<file path="src/rtl/penc8_arbiter_pkg.sv">
// Shared definitions for the penc8 arbiter slice.
// Contents: arbiter FSM state encoding, requester count, owner-index width.
package penc8_arbiter_pkg;

    localparam int N_REQ = 8;
    localparam int ID_W  = 3;

    typedef enum logic [1:0] {
        IDLE  = 2'd0,
        GRANT = 2'd1,
        GAP   = 2'd2
    } arb_state_t;

endpackage

</file>
<file path="src/rtl/penc8_arbiter_penc8.sv">
// 8-to-3 priority encoder, highest set index wins.
// Ports:
//   vec   in  [7:0]  input vector
//   idx   out [2:0]  index of the highest set bit (0 when vec is zero)
//   valid out        vec is non-zero
module penc8_arbiter_penc8
    import penc8_arbiter_pkg::*;
(
    input  logic [N_REQ-1:0] vec,
    output logic [ID_W-1:0]  idx,
    output logic             valid
);

    // Ascending scan: a later (higher) set bit overwrites earlier ones.
    always_comb begin
        idx   = '0;
        valid = 1'b0;
        for (int i = 0; i < N_REQ; i++) begin
            if (vec[i]) begin
                idx   = ID_W'(i);
                valid = 1'b1;
            end
        end
    end

endmodule

</file>
<file path="src/rtl/penc8_arbiter.sv">
// Single-resource arbiter for eight requesters with fixed (or optionally
// rotating) priority, hold-time limit and a one-cycle dead slot between grants.
// Optional feature macro: ARB_ROUND_ROBIN_EN (rotating priority in IDLE).
// Ports:
//   clk       in        system clock, rising edge
//   rst       in        synchronous active-high reset
//   req       in  [7:0] request vector
//   gnt       out [7:0] one-hot grant, zero with no owner
//   gnt_id    out [2:0] current owner index, zero with no owner
//   gnt_valid out       an owner holds the resource
//   timeout   out       one-cycle pulse when the hold limit forces a release
//
// state | meaning
// IDLE  | no owner, arbitrate the live req vector
// GRANT | owner holds the resource, hold counter running
// GAP   | one-cycle dead slot after a release
module penc8_arbiter
    import penc8_arbiter_pkg::*;
#(
    parameter int MAX_HOLD = 16,
    parameter int CNT_W    = 8
) (
    input  logic             clk,
    input  logic             rst,
    input  logic [N_REQ-1:0] req,
    output logic [N_REQ-1:0] gnt,
    output logic [ID_W-1:0]  gnt_id,
    output logic             gnt_valid,
    output logic             timeout
);

    localparam logic [CNT_W-1:0] HOLD_LAST = CNT_W'(MAX_HOLD - 1);

    arb_state_t       state, state_nxt;
    logic [CNT_W-1:0] cnt, cnt_nxt;
    logic [N_REQ-1:0] gnt_nxt;
    logic [ID_W-1:0]  gnt_id_nxt;
    logic             gnt_valid_nxt;
    logic             timeout_nxt;

    logic [N_REQ-1:0] penc_in;
    logic [ID_W-1:0]  win_id;
    logic             win_valid;

`ifdef ARB_ROUND_ROBIN_EN
    logic [ID_W-1:0]  last_owner;
    logic [N_REQ-1:0] masked;

    // Indices strictly below the last owner get first pick; if none are
    // requesting, fall back to the full vector so the search wraps to the top.
    assign masked  = req & ((N_REQ'(1) << last_owner) - N_REQ'(1));
    assign penc_in = (masked != '0) ? masked : req;

    always_ff @(posedge clk) begin
        if (rst) begin
            last_owner <= '0;
        end else if (state == IDLE && win_valid) begin
            last_owner <= win_id;
        end
    end
`else
    assign penc_in = req;
`endif

    penc8_arbiter_penc8 u_penc (
        .vec   (penc_in),
        .idx   (win_id),
        .valid (win_valid)
    );

    always_comb begin
        state_nxt     = state;
        cnt_nxt       = cnt;
        gnt_nxt       = gnt;
        gnt_id_nxt    = gnt_id;
        gnt_valid_nxt = gnt_valid;
        timeout_nxt   = 1'b0;
        case (state)
            IDLE: begin
                if (win_valid) begin
                    state_nxt     = GRANT;
                    gnt_nxt       = N_REQ'(1) << win_id;
                    gnt_id_nxt    = win_id;
                    gnt_valid_nxt = 1'b1;
                    cnt_nxt       = '0;
                end
            end
            GRANT: begin
                // A voluntary drop takes precedence over the hold limit.
                if (!req[gnt_id] || cnt == HOLD_LAST) begin
                    state_nxt     = GAP;
                    gnt_nxt       = '0;
                    gnt_id_nxt    = '0;
                    gnt_valid_nxt = 1'b0;
                    timeout_nxt   = req[gnt_id];
                end else begin
                    cnt_nxt = cnt + CNT_W'(1);
                end
            end
            GAP: begin
                state_nxt = IDLE;
            end
            default: begin
                state_nxt     = IDLE;
                gnt_nxt       = '0;
                gnt_id_nxt    = '0;
                gnt_valid_nxt = 1'b0;
            end
        endcase
    end

    always_ff @(posedge clk) begin
        if (rst) begin
            state     <= IDLE;
            cnt       <= '0;
            gnt       <= '0;
            gnt_id    <= '0;
            gnt_valid <= 1'b0;
            timeout   <= 1'b0;
        end else begin
            state     <= state_nxt;
            cnt       <= cnt_nxt;
            gnt       <= gnt_nxt;
            gnt_id    <= gnt_id_nxt;
            gnt_valid <= gnt_valid_nxt;
            timeout   <= timeout_nxt;
        end
    end

endmodule

</file>
<file path="config.mk">
export PLATFORM = ihp-sg13g2
export DESIGN_NAME = penc8_arbiter
export DESIGN_NICKNAME = d
export VERILOG_FILES = /design/src/rtl/penc8_arbiter_pkg.sv /design/src/rtl/penc8_arbiter_penc8.sv /design/src/rtl/penc8_arbiter.sv
export SDC_FILE = /design/constraint.sdc
export NUM_CORES = 1
export LEC_CHECK = 0
export BUFFER_PORTS_ARGS = -buffer_cell sg13g2_buf_4
export CAP_MARGIN = 15
export CORE_UTILIZATION = 51
export DETAILED_ROUTE_END_ITERATION = 8
export HOLD_SLACK_MARGIN = 0.02
export PLACE_DENSITY = 0.77
export SYNTH_ARGS = -nofsm -noshare
export SYNTH_HDL_FRONTEND = slang
export SYNTH_SLANG_ARGS = --single-unit
</file>
<file path="constraint.sdc">
create_clock -name clk -period 1.3 [get_ports clk]
set_clock_uncertainty 0.1 [all_clocks]
set_input_delay 0.13 -clock clk [delete_from_list [all_inputs] [get_ports clk]]
set_output_delay 0.13 -clock clk [all_outputs]
set_load 0.02 [all_outputs]
</file>
==> insert_results.sql, run 1 <==
INSERT INTO impl_metrics (metric_group, metric, value, unit) VALUES
('clock_network', 'clock_tree.buffer_depth', '2', ''),
('worst_setup_path', 'cp_max_fo', '6', ''),
('worst_setup_path', 'worstSetupEndpointType', 'flip-flop', ''),
('clock_network', 'tritoncts.num_buffers', '5', ''),
('worst_setup_path', 'worst_ep_arrival_time', '1.31', 'ns'),
('floorplan', 'ioPinCount', '23', ''),
('clock_network', 'tritoncts', 'built', ''),
('yosys', 'synth_common_cells', '23 x sg13g2_dfrbpq_1, 16 x sg13g2_nand2_1, 14 x sg13g2_a21oi_1', ''),
('clock_network', 'cts-root-buf', 'sg13g2_buf_2', ''),
('global_routing', 'groute.usage.overall', '0.0667', ''),
('worst_hold_path', 'hold_path.class', 'in -> reg', ''),
('clock_network', 'register_clock_pin_slew_on_the_reported_worst_setup_and_hold_paths', '0.09', 'ns'),
('yosys', 'ys.warnings.count', '1', ''),
('detailed_routing', 'wl_metal4', '174', 'um'),
('global_routing', 'globalRoute.totalOverflow', '0', ''),
('detailed_routing', 'via_count', '1319', ''),
('power_and_ir_drop', 'vdd_ir_drop_max', '2710', 'uV'),
('worst_hold_path', 'hold_crit_depth', '4', ''),
('cells_and_area', 'fraction_of_final_layout_cells_sized_beyond_drive_strength_1', '0.194', ''),
('flow_run', 'cap_violations', '0', ''),
('timing', 'drv_slew', '0', ''),
('global_routing', 'grt_pass1_vias', '1332', ''),
('clock_network', 'cts.sinks', '23', ''),
('floorplan', 'n_tap_cell', '0', ''),
('detailed_routing', 'wl_per_cell', '21.4', 'um'),
('cells_and_area', 'design_area', '3190', 'um^2'),
('yosys', 'synth_top_flop_cell', 'sg13g2_dfrbpq_1', ''),
('detailed_routing', 'detail_route.vias_per_cell', '5.94', ''),
('yosys', 'netlist-cell-type-count', '28', ''),
('floorplan', 'die-area', '10700', 'um^2'),
('worst_setup_path', 'worst_setup_path_category', 'reg -> reg', ''),
('worst_setup_path', 'required', '1.31', 'ns'),
('timing', 'finalHoldViolations', '0', ''),
('detailed_routing', 'first_iter_violations', '108', ''),
('detailed_routing', 'first_pass_iters', '4', ''),
('worst_setup_path', 'worstSetupStartpointType', 'flip-flop', ''),
('yosys', 'synth.avg_cell_area', '16.1', 'um^2'),
('detailed_routing', 'metal3WireLength', '1.96', 'mm'),
('timing', 'achievable-frequency', '771', 'MHz'),
('detailed_routing', 'route.layer.metal2.wl', '2.61', 'mm'),
('detailed_routing', 'detail-route-antenna-nets', '0', ''),
('global_routing', 'first_pass_grt_wire_length', '7.99', 'mm'),
('clock_network', 'insertion_delay', '0.21', 'ns'),
('power_and_ir_drop', 'p_leak', '91.6', 'nW'),
('timing', 'setup_repair_after_global_routing_missed_its_margin', 'true', ''),
('timing', 'max-slew-margin-rel', '0.881', ''),
('timing', 'final_min_period_over_clock_period', '0.998', ''),
('power_and_ir_drop', 'power.density', '520', 'nW/um^2'),
('floorplan', 'num_rows', '17', ''),
('yosys', 'synthMostInstantiatedCell', 'sg13g2_dfrbpq_1', ''),
('floorplan', 'core_region_area', '4350', 'um^2'),
('yosys', 'synthCells', '148', ''),
('yosys', 'synthesis.area', '2390', 'um^2'),
('yosys', 'ys_ff_latch', '23', ''),
('cells_and_area', 'nFillCells', '197', ''),
('place', 'place.detailed.hpwl', '3.66', 'mm'),
('detailed_routing', 'post-route-drc-count', '0', ''),
('yosys', 'netlist_top_cells_area', 'sg13g2_dfrbpq_1 47%, sg13g2_a21oi_1 5.3%, sg13g2_nand2_1 4.9%', ''),
('yosys', 'synth_sequential_area_ratio', '0.472', ''),
('worst_setup_path', 'r2r_cells', '7', ''),
('cells_and_area', 'finish.net_count', '231', ''),
('place', 'postPlaceCellArea', '2970', 'um^2'),
('place', 'routabilityCongestion', '0.529', ''),
('timing', 'period_needed', '1.30', 'ns'),
('cells_and_area', 'layout-area-overhead-vs-synth', '33.6', '%'),
('yosys', 'yosys.area.top_type', 'sg13g2_dfrbpq_1', ''),
('timing', 'setup_violations', '0', ''),
('global_routing', 'grt_max_degree', '9', ''),
('timing', 'final.setup.tns', '0', 'ns'),
('place', 'io_buffers', '22', ''),
('status', 'run_status', 'complete, no violations', ''),
('detailed_routing', 'detail_route.wirelength', '4.74', 'mm'),
('floorplan', 'die_w', '103', 'um'),
('timing', 'worst_slew_pin_slew', '0.298', 'ns'),
('cells_and_area', 'num_antenna_cells', '0', ''),
('global_routing', 'grt_antenna_before_repair', '0', ''),
('floorplan', 'die-height', '103', 'um'),
('yosys', 'synth_top_area_frac', '0.472', ''),
('floorplan', 'initial_util', '0.549', ''),
('detailed_routing', 'dr.max_layer_used', 'Metal5', ''),
('timing', 'fanout_violations', '0', ''),
('clock_network', 'cts-htree-levels', '2', '');
## cell families (layout without fill, tap and decap cells)
group                  after synthesis  in the layout  share of synthesized area
DFF                                 23             23                      0.472
other                                1             23                    0.00304
AOI/OAI and AO/OA                   32             32                      0.141
buffers and inverters                7             59                     0.0213
and+or+nand+nor                     79             79                      0.308
muxes                                6              6                     0.0540
## cell type report
type | instances | area (um^2) | area share
clock buffers | 7 | 59.9 | 0.0188
clock inverters | 1 | 5.44 | 0.00171
inverters | 5 | 27.2 | 0.00854
multi-input cells | 117 | 1240 | 0.389
flip-flops and latches | 23 | 1130 | 0.355
tie cells | 23 | 167 | 0.0524
repair buffers | 46 | 559 | 0.175
## final timing paths
| path | from | end | slack (ns) |
|---|---|---|---|
| max reg2reg | gnt_id[2] | gnt[0] | 0.002 |
| min reg2reg | gnt_valid | gnt_valid | 0.22 |
| max | gnt_id[2] | gnt[0] | 0.002 |
| min | req[5] | gnt[0] | 0.09 |
## cell usage in the layout (no fill, tap or decap), drive strengths merged
cell type / instances
and2: 5
and3: 2
nand3: 8
dlygate4sd3: 3
nand3b: 1
nor4: 5
inv: 6
mux4: 1
nor3: 4
a21oi: 14
or2: 3
o21ai: 7
dfrbpq: 23
and4: 2
nand2: 16
or3: 5
a221oi: 5
nor2: 11
mux2: 5
buf: 50
a22oi: 1
nand2b: 10
tiehi: 23
a21o: 5
nor2b: 2
nand4: 5
## sequential cells by signal, indices dropped and copies added, names as in the netlist
name       flops
cnt            8
gnt_valid      1
timeout        1
gnt            8
gnt_id         3
state          2
## per-stage QoR
step	utilization	cells	power [mW]	hold slack, ns	worst slack, ns
after floorplan	-	170	1.24	0.139	-0.141
after global placement	0.684	207	1.36	0.191	0.0144
after detailed placement	0.684	207	1.36	0.195	-0.0105
after CTS	0.714	220	1.62	0.0820	0.00221
after global routing	0.733	222	1.73	0.0919	-0.0748
final	0.733	222	1.66	0.0925	0.00227
## worst max-delay path: stages, from the launching register on
cell and delay, ns:
sg13g2_dfrbpq_2 0.24, sg13g2_mux2_1 0.17, sg13g2_mux4_1 0.21, sg13g2_a221oi_1 0.17
sg13g2_buf_2 0.13, sg13g2_buf_1 0.07, sg13g2_nand3b_1 0.07, sg13g2_o21ai_1 0.05
## per-layer routing
metal	vias to the layer above	GRT usage
Metal4	2	0
Metal1	682	-
Metal2	599	0.184
Metal3	36	0.0947
Metal5	-	0
## timing repair
item,in CTS,in global routing
gates cloned,0,0
resized for setup,1,13
setup buffers,2,2
pin swaps,1,19
endpoints found under the hold margin,4,0
hold buffers,3,0
setup endpoints to repair,6,20
## where the power goes
| group | internal (mW) | switching, mW | total (mW) |
|---|---|---|---|
| registers | 1.00 | 0.0265 | 1.03 |
| logic | 0.193 | 0.182 | 0.376 |
| clock network | 0.0966 | 0.159 | 0.256 |
Note: power is estimated with default switching activity, not from simulation.
==> inputs of run 2 (changes only) <==
--- a/config.mk
+++ b/config.mk
@@ -7,10 +7,11 @@
 export LEC_CHECK = 0
 export BUFFER_PORTS_ARGS = -buffer_cell sg13g2_buf_4
 export CAP_MARGIN = 15
-export CORE_UTILIZATION = 51
+export CORE_UTILIZATION = 52
+export CTS_BUF_LIST = sg13g2_buf_2
 export DETAILED_ROUTE_END_ITERATION = 8
 export HOLD_SLACK_MARGIN = 0.02
-export PLACE_DENSITY = 0.77
+export PLACE_DENSITY = 0.79
 export SYNTH_ARGS = -nofsm -noshare
 export SYNTH_HDL_FRONTEND = slang
 export SYNTH_SLANG_ARGS = --single-unit
==> insert_results.sql, run 2 (same netlist as run 1, synthesis figures left out) <==
INSERT INTO impl_metrics (metric_group, metric, value, unit) VALUES
('status', 'run_status', 'finished, violations left', ''),
('status', 'failed_checks', 'negative setup slack', ''),
('power_and_ir_drop', 'clock_power_share', '0.162', ''),
('power_and_ir_drop', 'p_sw_frac', '0.222', ''),
('floorplan', 'ioPinCount', '23', ''),
('global_routing', 'globalRoute.totalOverflow', '0', ''),
('cells_and_area', 'final_cell_count_no_fill', '225', ''),
('worst_setup_path', 'cp_max_fo', '5', ''),
('place', 'routabilityCongestion', '0.456', ''),
('clock_network', 'cts.sinks', '23', ''),
('power_and_ir_drop', 'comb_power_share', '0.215', ''),
('worst_setup_path', 'worstSetupEndpointType', 'flip-flop', ''),
('clock_network', 'cts-root-buf', 'sg13g2_buf_2', ''),
('timing', 'max-slew-margin-rel', '0.914', ''),
('power_and_ir_drop', 'vdd_ir_drop_max', '8710', 'uV'),
('cells_and_area', 'layout.cells.most_common_list', '25 x sg13g2_buf_4, 23 x sg13g2_tiehi, 22 x sg13g2_dfrbpq_1', ''),
('worst_setup_path', 'required', '1.29', 'ns'),
('place', 'io_buffers', '22', ''),
('global_routing', 'first_pass_grt_wire_length', '8.14', 'mm'),
('worst_hold_path', 'hold_crit_depth', '3', ''),
('timing', 'final.setup.tns', '-0.413', 'ns'),
('timing', 'drv_slew', '0', ''),
('cells_and_area', 'layout-area-overhead-vs-synth', '33.8', '%'),
('timing', 'fanout_violations', '0', ''),
('detailed_routing', 'via_count', '1344', ''),
('floorplan', 'die-area', '10600', 'um^2'),
('timing', 'setup_repair_after_global_routing_missed_its_margin', 'true', ''),
('global_routing', 'groute.usage.overall', '0.0692', ''),
('floorplan', 'num_rows', '17', ''),
('global_routing', 'grt_pass1_vias', '1399', ''),
('place', 'pre_cts_ws', '-0.0407', 'ns'),
('timing', 'timing.final.ws_setup', '-0.0511', 'ns'),
('worst_setup_path', 'r2r_cells', '6', ''),
('worst_setup_path', 'worstSetupStartpointType', 'flip-flop', ''),
('cells_and_area', 'mostFrequentLayoutCell', 'sg13g2_buf_4', ''),
('timing', 'worst_slew_pin_slew', '0.215', 'ns'),
('floorplan', 'die-height', '103', 'um'),
('detailed_routing', 'wl_per_cell', '21.7', 'um'),
('power_and_ir_drop', 'power.net_switching', '367', 'uW'),
('worst_hold_path', 'hold_path.class', 'in -> reg', ''),
('floorplan', 'core_region_area', '4320', 'um^2'),
('timing', 'setup_violations', '13', ''),
('floorplan', 'initial_util', '0.553', ''),
('timing', 'achievable-frequency', '740', 'MHz'),
('place', 'placedCellCount', '212', ''),
('global_routing', 'grt_max_degree', '9', ''),
('clock_network', 'cts-htree-levels', '2', ''),
('detailed_routing', 'detail-route-antenna-nets', '0', ''),
('cells_and_area', 'num_antenna_cells', '0', ''),
('worst_setup_path', 'worst_ep_arrival_time', '1.34', 'ns'),
('detailed_routing', 'detail_route.vias_per_cell', '5.97', ''),
('detailed_routing', 'post-route-drc-count', '0', ''),
('worst_setup_path', 'worst_setup_path_category', 'reg -> reg', ''),
('floorplan', 'n_tap_cell', '0', ''),
('floorplan', 'die_w', '103', 'um'),
('cells_and_area', 'fraction_of_final_layout_cells_sized_beyond_drive_strength_1', '0.191', ''),
('timing', 'finalHoldViolations', '0', ''),
('detailed_routing', 'detail_route.wirelength', '4.89', 'mm'),
('cells_and_area', 'finish.net_count', '234', ''),
('place', 'place.detailed.hpwl', '3.78', 'mm'),
('global_routing', 'grt_antenna_before_repair', '0', ''),
('detailed_routing', 'first_iter_violations', '78', ''),
('clock_network', 'tritoncts', 'built', ''),
('clock_network', 'tritoncts.num_buffers', '5', ''),
('detailed_routing', 'first_pass_iters', '4', ''),
('power_and_ir_drop', 'power.density', '517', 'nW/um^2'),
('clock_network', 'insertion_delay', '0.21', 'ns'),
('clock_network', 'clock_tree.buffer_depth', '2', ''),
('timing', 'final_min_period_over_clock_period', '1.04', ''),
('power_and_ir_drop', 'p_seq_frac', '0.623', ''),
('timing', 'period_needed', '1.35', 'ns'),
('flow_run', 'cap_violations', '0', ''),
('cells_and_area', 'biggestRegsByFlops', 'cnt: 8 flops, gnt: 8 flops, gnt_id: 3 flops', ''),
('power_and_ir_drop', 'intPower', '1.28', 'mW'),
('clock_network', 'register_clock_pin_slew_on_the_reported_worst_setup_and_hold_paths', '0.07', 'ns'),
('timing', 'hold_slack', '0.0937', 'ns'),
('power_and_ir_drop', 'p_leak', '91.3', 'nW');
==> run 2: cell types whose count changed in the layout (fill, tap and decap cells not counted), sizes merged <==
cell	change
buf	+3
==> run 2: stage by stage <==
stage               instance area (um^2)  power (mW)  utilization
floorplan                           2550        1.24            -
global placement                    3010        1.36        0.697
detailed placement                  3010        1.37        0.697
CTS                                 3160        1.64        0.731
global route                        3190        1.72        0.739
finish                              3190        1.65        0.739
==> run 2: power by group through the flow <==
stage / Sequential [mW] / Combinational [mW] / Clock [mW]
finish: 1.03 / 0.355 / 0.268
global route: 1.03 / 0.388 / 0.300
CTS: 1.03 / 0.340 / 0.274
detailed placement: 1.05 / 0.324 / 0
global placement: 1.04 / 0.316 / 0
floorplan: 1.05 / 0.183 / 0
==> run 2: repair_timing <==
action | in CTS | in global routing
setup buffers | 1 | 1
setup endpoints to repair | 17 | 20
endpoints found under the hold margin | 4 | 0
pin swaps | 8 | 3
resized for setup | 5 | 4
hold buffers | 3 | 0
==> run 2: worst paths after layout <==
check | start | to | slack, ns
max | gnt_id[2] | gnt[2] | -0.05
min | rst | gnt_id[2] | 0.09
min reg2reg | gnt[7] | gnt[7] | 0.22
max reg2reg | gnt_id[2] | gnt[2] | -0.05
==> run 2: worst max-delay path, stage by stage, from the launching register on <==
cell and delay, ns:
sg13g2_dfrbpq_2 0.24, sg13g2_mux2_1 0.18, sg13g2_mux4_1 0.21, sg13g2_a221oi_1 0.19
sg13g2_buf_2 0.14, sg13g2_nor2_2 0.06, sg13g2_a21o_1 0.11
==> run 2: area by class of cell <==
type	count	area, um^2
clock inverter	1	5.44
tie	23	167
inverter	5	27.2
clock buffer	7	63.5
timing repair buffer	49	568
sequential	23	1130
fill	193	1120
multi-input combinational	117	1230
==> run 2: layer usage <==
layer	routed length, um	up-vias	global-route usage
Metal1	-	691	-
Metal2	2530	589	0.179
Metal3	1970	60	0.101
Metal4	366	4	0.00882
Metal5	22	-	0
==> inputs of run 3 (changes only) <==
--- a/config.mk
+++ b/config.mk
@@ -8,7 +8,7 @@
 export BUFFER_PORTS_ARGS = -buffer_cell sg13g2_buf_4
 export CAP_MARGIN = 15
 export CORE_UTILIZATION = 52
-export CTS_BUF_LIST = sg13g2_buf_2
+export CTS_BUF_LIST = sg13g2_buf_8
 export DETAILED_ROUTE_END_ITERATION = 8
 export HOLD_SLACK_MARGIN = 0.02
 export PLACE_DENSITY = 0.79
==> insert_results.sql, run 3 (same netlist as run 1, synthesis figures left out) <==
INSERT INTO impl_metrics (metric_group, metric, value, unit) VALUES
('detailed_routing', 'via_count', '1316', ''),
('cells_and_area', 'final_cell_count_no_fill', '221', ''),
('timing', 'worst_slew_pin_slew', '0.214', 'ns'),
('detailed_routing', 'detail_route.wirelength', '4.80', 'mm'),
('clock_network', 'tritoncts', 'built', ''),
('timing', 'finalHoldViolations', '0', ''),
('clock_network', 'tritoncts.num_buffers', '5', ''),
('status', 'failed_checks', 'negative setup slack', ''),
('worst_setup_path', 'worstSetupStartpointType', 'flip-flop', ''),
('clock_network', 'insertion_delay', '0.14', 'ns'),
('detailed_routing', 'route.layer.metal2.wl', '2.57', 'mm'),
('global_routing', 'first_pass_grt_wire_length', '7.96', 'mm'),
('timing', 'final_min_period_over_clock_period', '1.02', ''),
('floorplan', 'die-height', '103', 'um'),
('timing', 'max-slew-margin-rel', '0.915', ''),
('worst_setup_path', 'worst_ep_arrival_time', '1.26', 'ns'),
('clock_network', 'cts.sinks', '23', ''),
('detailed_routing', 'first_pass_iters', '4', ''),
('place', 'io_buffers', '22', ''),
('clock_network', 'clock_tree.buffer_depth', '2', ''),
('floorplan', 'initial_util', '0.553', ''),
('status', 'run_status', 'finished, violations left', ''),
('timing', 'setup_repair_after_global_routing_missed_its_margin', 'true', ''),
('floorplan', 'die_w', '103', 'um'),
('floorplan', 'num_rows', '17', ''),
('timing', 'final.setup.tns', '-0.155', 'ns'),
('floorplan', 'ioPinCount', '23', ''),
('power_and_ir_drop', 'report.power.total', '1.86', 'mW'),
('cells_and_area', 'mostFrequentLayoutCell', 'sg13g2_buf_4', ''),
('worst_hold_path', 'hold_path.class', 'in -> reg', ''),
('global_routing', 'globalRoute.totalOverflow', '0', ''),
('floorplan', 'core_region_area', '4320', 'um^2'),
('detailed_routing', 'wl_metal4', '288', 'um'),
('detailed_routing', 'metal3WireLength', '1.94', 'mm'),
('power_and_ir_drop', 'power.density', '583', 'nW/um^2'),
('place', 'placedCellCount', '212', ''),
('timing', 'drv_slew', '0', ''),
('worst_setup_path', 'worst_setup_path_category', 'reg -> reg', ''),
('place', 'pre_cts_ws', '-0.0407', 'ns'),
('cells_and_area', 'design_area', '3190', 'um^2'),
('timing', 'hold_slack', '0.0501', 'ns'),
('worst_setup_path', 'worstSetupEndpointType', 'flip-flop', ''),
('flow_run', 'cap_violations', '0', ''),
('place', 'postPlaceCellArea', '3010', 'um^2'),
('worst_setup_path', 'reg2reg_setup_slack', '-0.03', 'ns'),
('place', 'place.detailed.hpwl', '3.78', 'mm'),
('global_routing', 'grt_pass1_vias', '1356', ''),
('clock_network', 'cts-htree-levels', '2', ''),
('worst_setup_path', 'required', '1.22', 'ns'),
('global_routing', 'grt.metal3_usage', '0.0941', ''),
('cells_and_area', 'fin_util', '0.738', ''),
('cells_and_area', 'finish.net_count', '230', ''),
('power_and_ir_drop', 'vdd_ir_drop_max', '3980', 'uV'),
('global_routing', 'grt_util_metal2', '0.186', ''),
('detailed_routing', 'wl_per_cell', '21.7', 'um'),
('global_routing', 'grt.busiest_layer', 'Metal2', ''),
('timing', 'achievable-frequency', '751', 'MHz'),
('global_routing', 'globalRoutemetal4Util', '0.00603', ''),
('cells_and_area', 'layout-area-overhead-vs-synth', '33.6', '%'),
('cells_and_area', 'num_antenna_cells', '0', ''),
('power_and_ir_drop', 'p_leak', '92.5', 'nW'),
('cells_and_area', 'fraction_of_final_layout_cells_sized_beyond_drive_strength_1', '0.176', ''),
('detailed_routing', 'detail-route-antenna-nets', '0', ''),
('worst_setup_path', 'cp_max_fo', '7', ''),
('timing', 'period_needed', '1.33', 'ns'),
('detailed_routing', 'first_iter_violations', '85', ''),
('place', 'routabilityCongestion', '0.456', ''),
('cells_and_area', 'biggestRegsByFlops', 'cnt: 8 flops, gnt: 8 flops, gnt_id: 3 flops', ''),
('global_routing', 'groute.usage.overall', '0.0680', ''),
('detailed_routing', 'detail_route.vias_per_cell', '5.95', ''),
('floorplan', 'die-area', '10600', 'um^2'),
('clock_network', 'cts-root-buf', 'sg13g2_buf_8', ''),
('global_routing', 'grt_max_degree', '9', ''),
('floorplan', 'n_tap_cell', '0', ''),
('timing', 'fanout_violations', '0', ''),
('clock_network', 'register_clock_pin_slew_on_the_reported_worst_setup_and_hold_paths', '0.03', 'ns'),
('cells_and_area', 'layout.cells.most_common_list', '24 x sg13g2_buf_4, 23 x sg13g2_tiehi, 22 x sg13g2_dfrbpq_1', ''),
('clock_network', 'cts-hold-fix-buffers', '0', ''),
('detailed_routing', 'post-route-drc-count', '0', ''),
('timing', 'timing.final.ws_setup', '-0.0319', 'ns'),
('timing', 'setup_violations', '10', ''),
('global_routing', 'grt_antenna_before_repair', '0', '');
==> run 3: path summary, 6_finish.rpt <==
path                  start        end  depth (start not counted)
hold / removal          rst  gnt_id[0]                          2
setup / recovery  gnt_id[2]     cnt[5]                          7
setup reg to reg  gnt_id[2]     cnt[5]                          7
hold reg to reg      gnt[7]     gnt[7]                          2
==> run 3: layer usage <==
metal / vias up / part of all wire
Metal2: 575 / 0.53
Metal4: 0 / 0.060
Metal1: 686 / -
Metal3: 55 / 0.41
Metal5: - / 0
==> run 3: where the power goes <==
part / switching, mW / internal [mW]
Sequential: 0.0254 / 1.01
Combinational: 0.180 / 0.166
Clock: 0.183 / 0.291
Total: 0.388 / 1.47
==> run 3: final cells by class <==
| class | instances | area [um^2] |
|---|---|---|
| inverters | 5 | 27.2 |
| tie cells | 23 | 167 |
| clock inverters | 3 | 16.3 |
| repair buffers | 45 | 504 |
| multi-input cells | 117 | 1230 |
| flip-flops and latches | 23 | 1130 |
| fillers | 194 | 1130 |
| clock buffers | 5 | 118 |
==> run 3: timing repair <==
item,4_1_cts,5_1_grt
setup endpoints to repair,17,19
gates resized for setup,4,4
pin swaps,8,2
setup buffers,1,0
==> run 3: worst max-delay path, cell delays in order, from the launching register on <==
cell             delay [ns]
sg13g2_dfrbpq_2        0.21
sg13g2_mux2_1          0.16
sg13g2_mux4_1          0.19
sg13g2_buf_4           0.12
sg13g2_nand2_2         0.07
sg13g2_buf_4           0.09
sg13g2_a221oi_1        0.19
sg13g2_o21ai_1         0.08
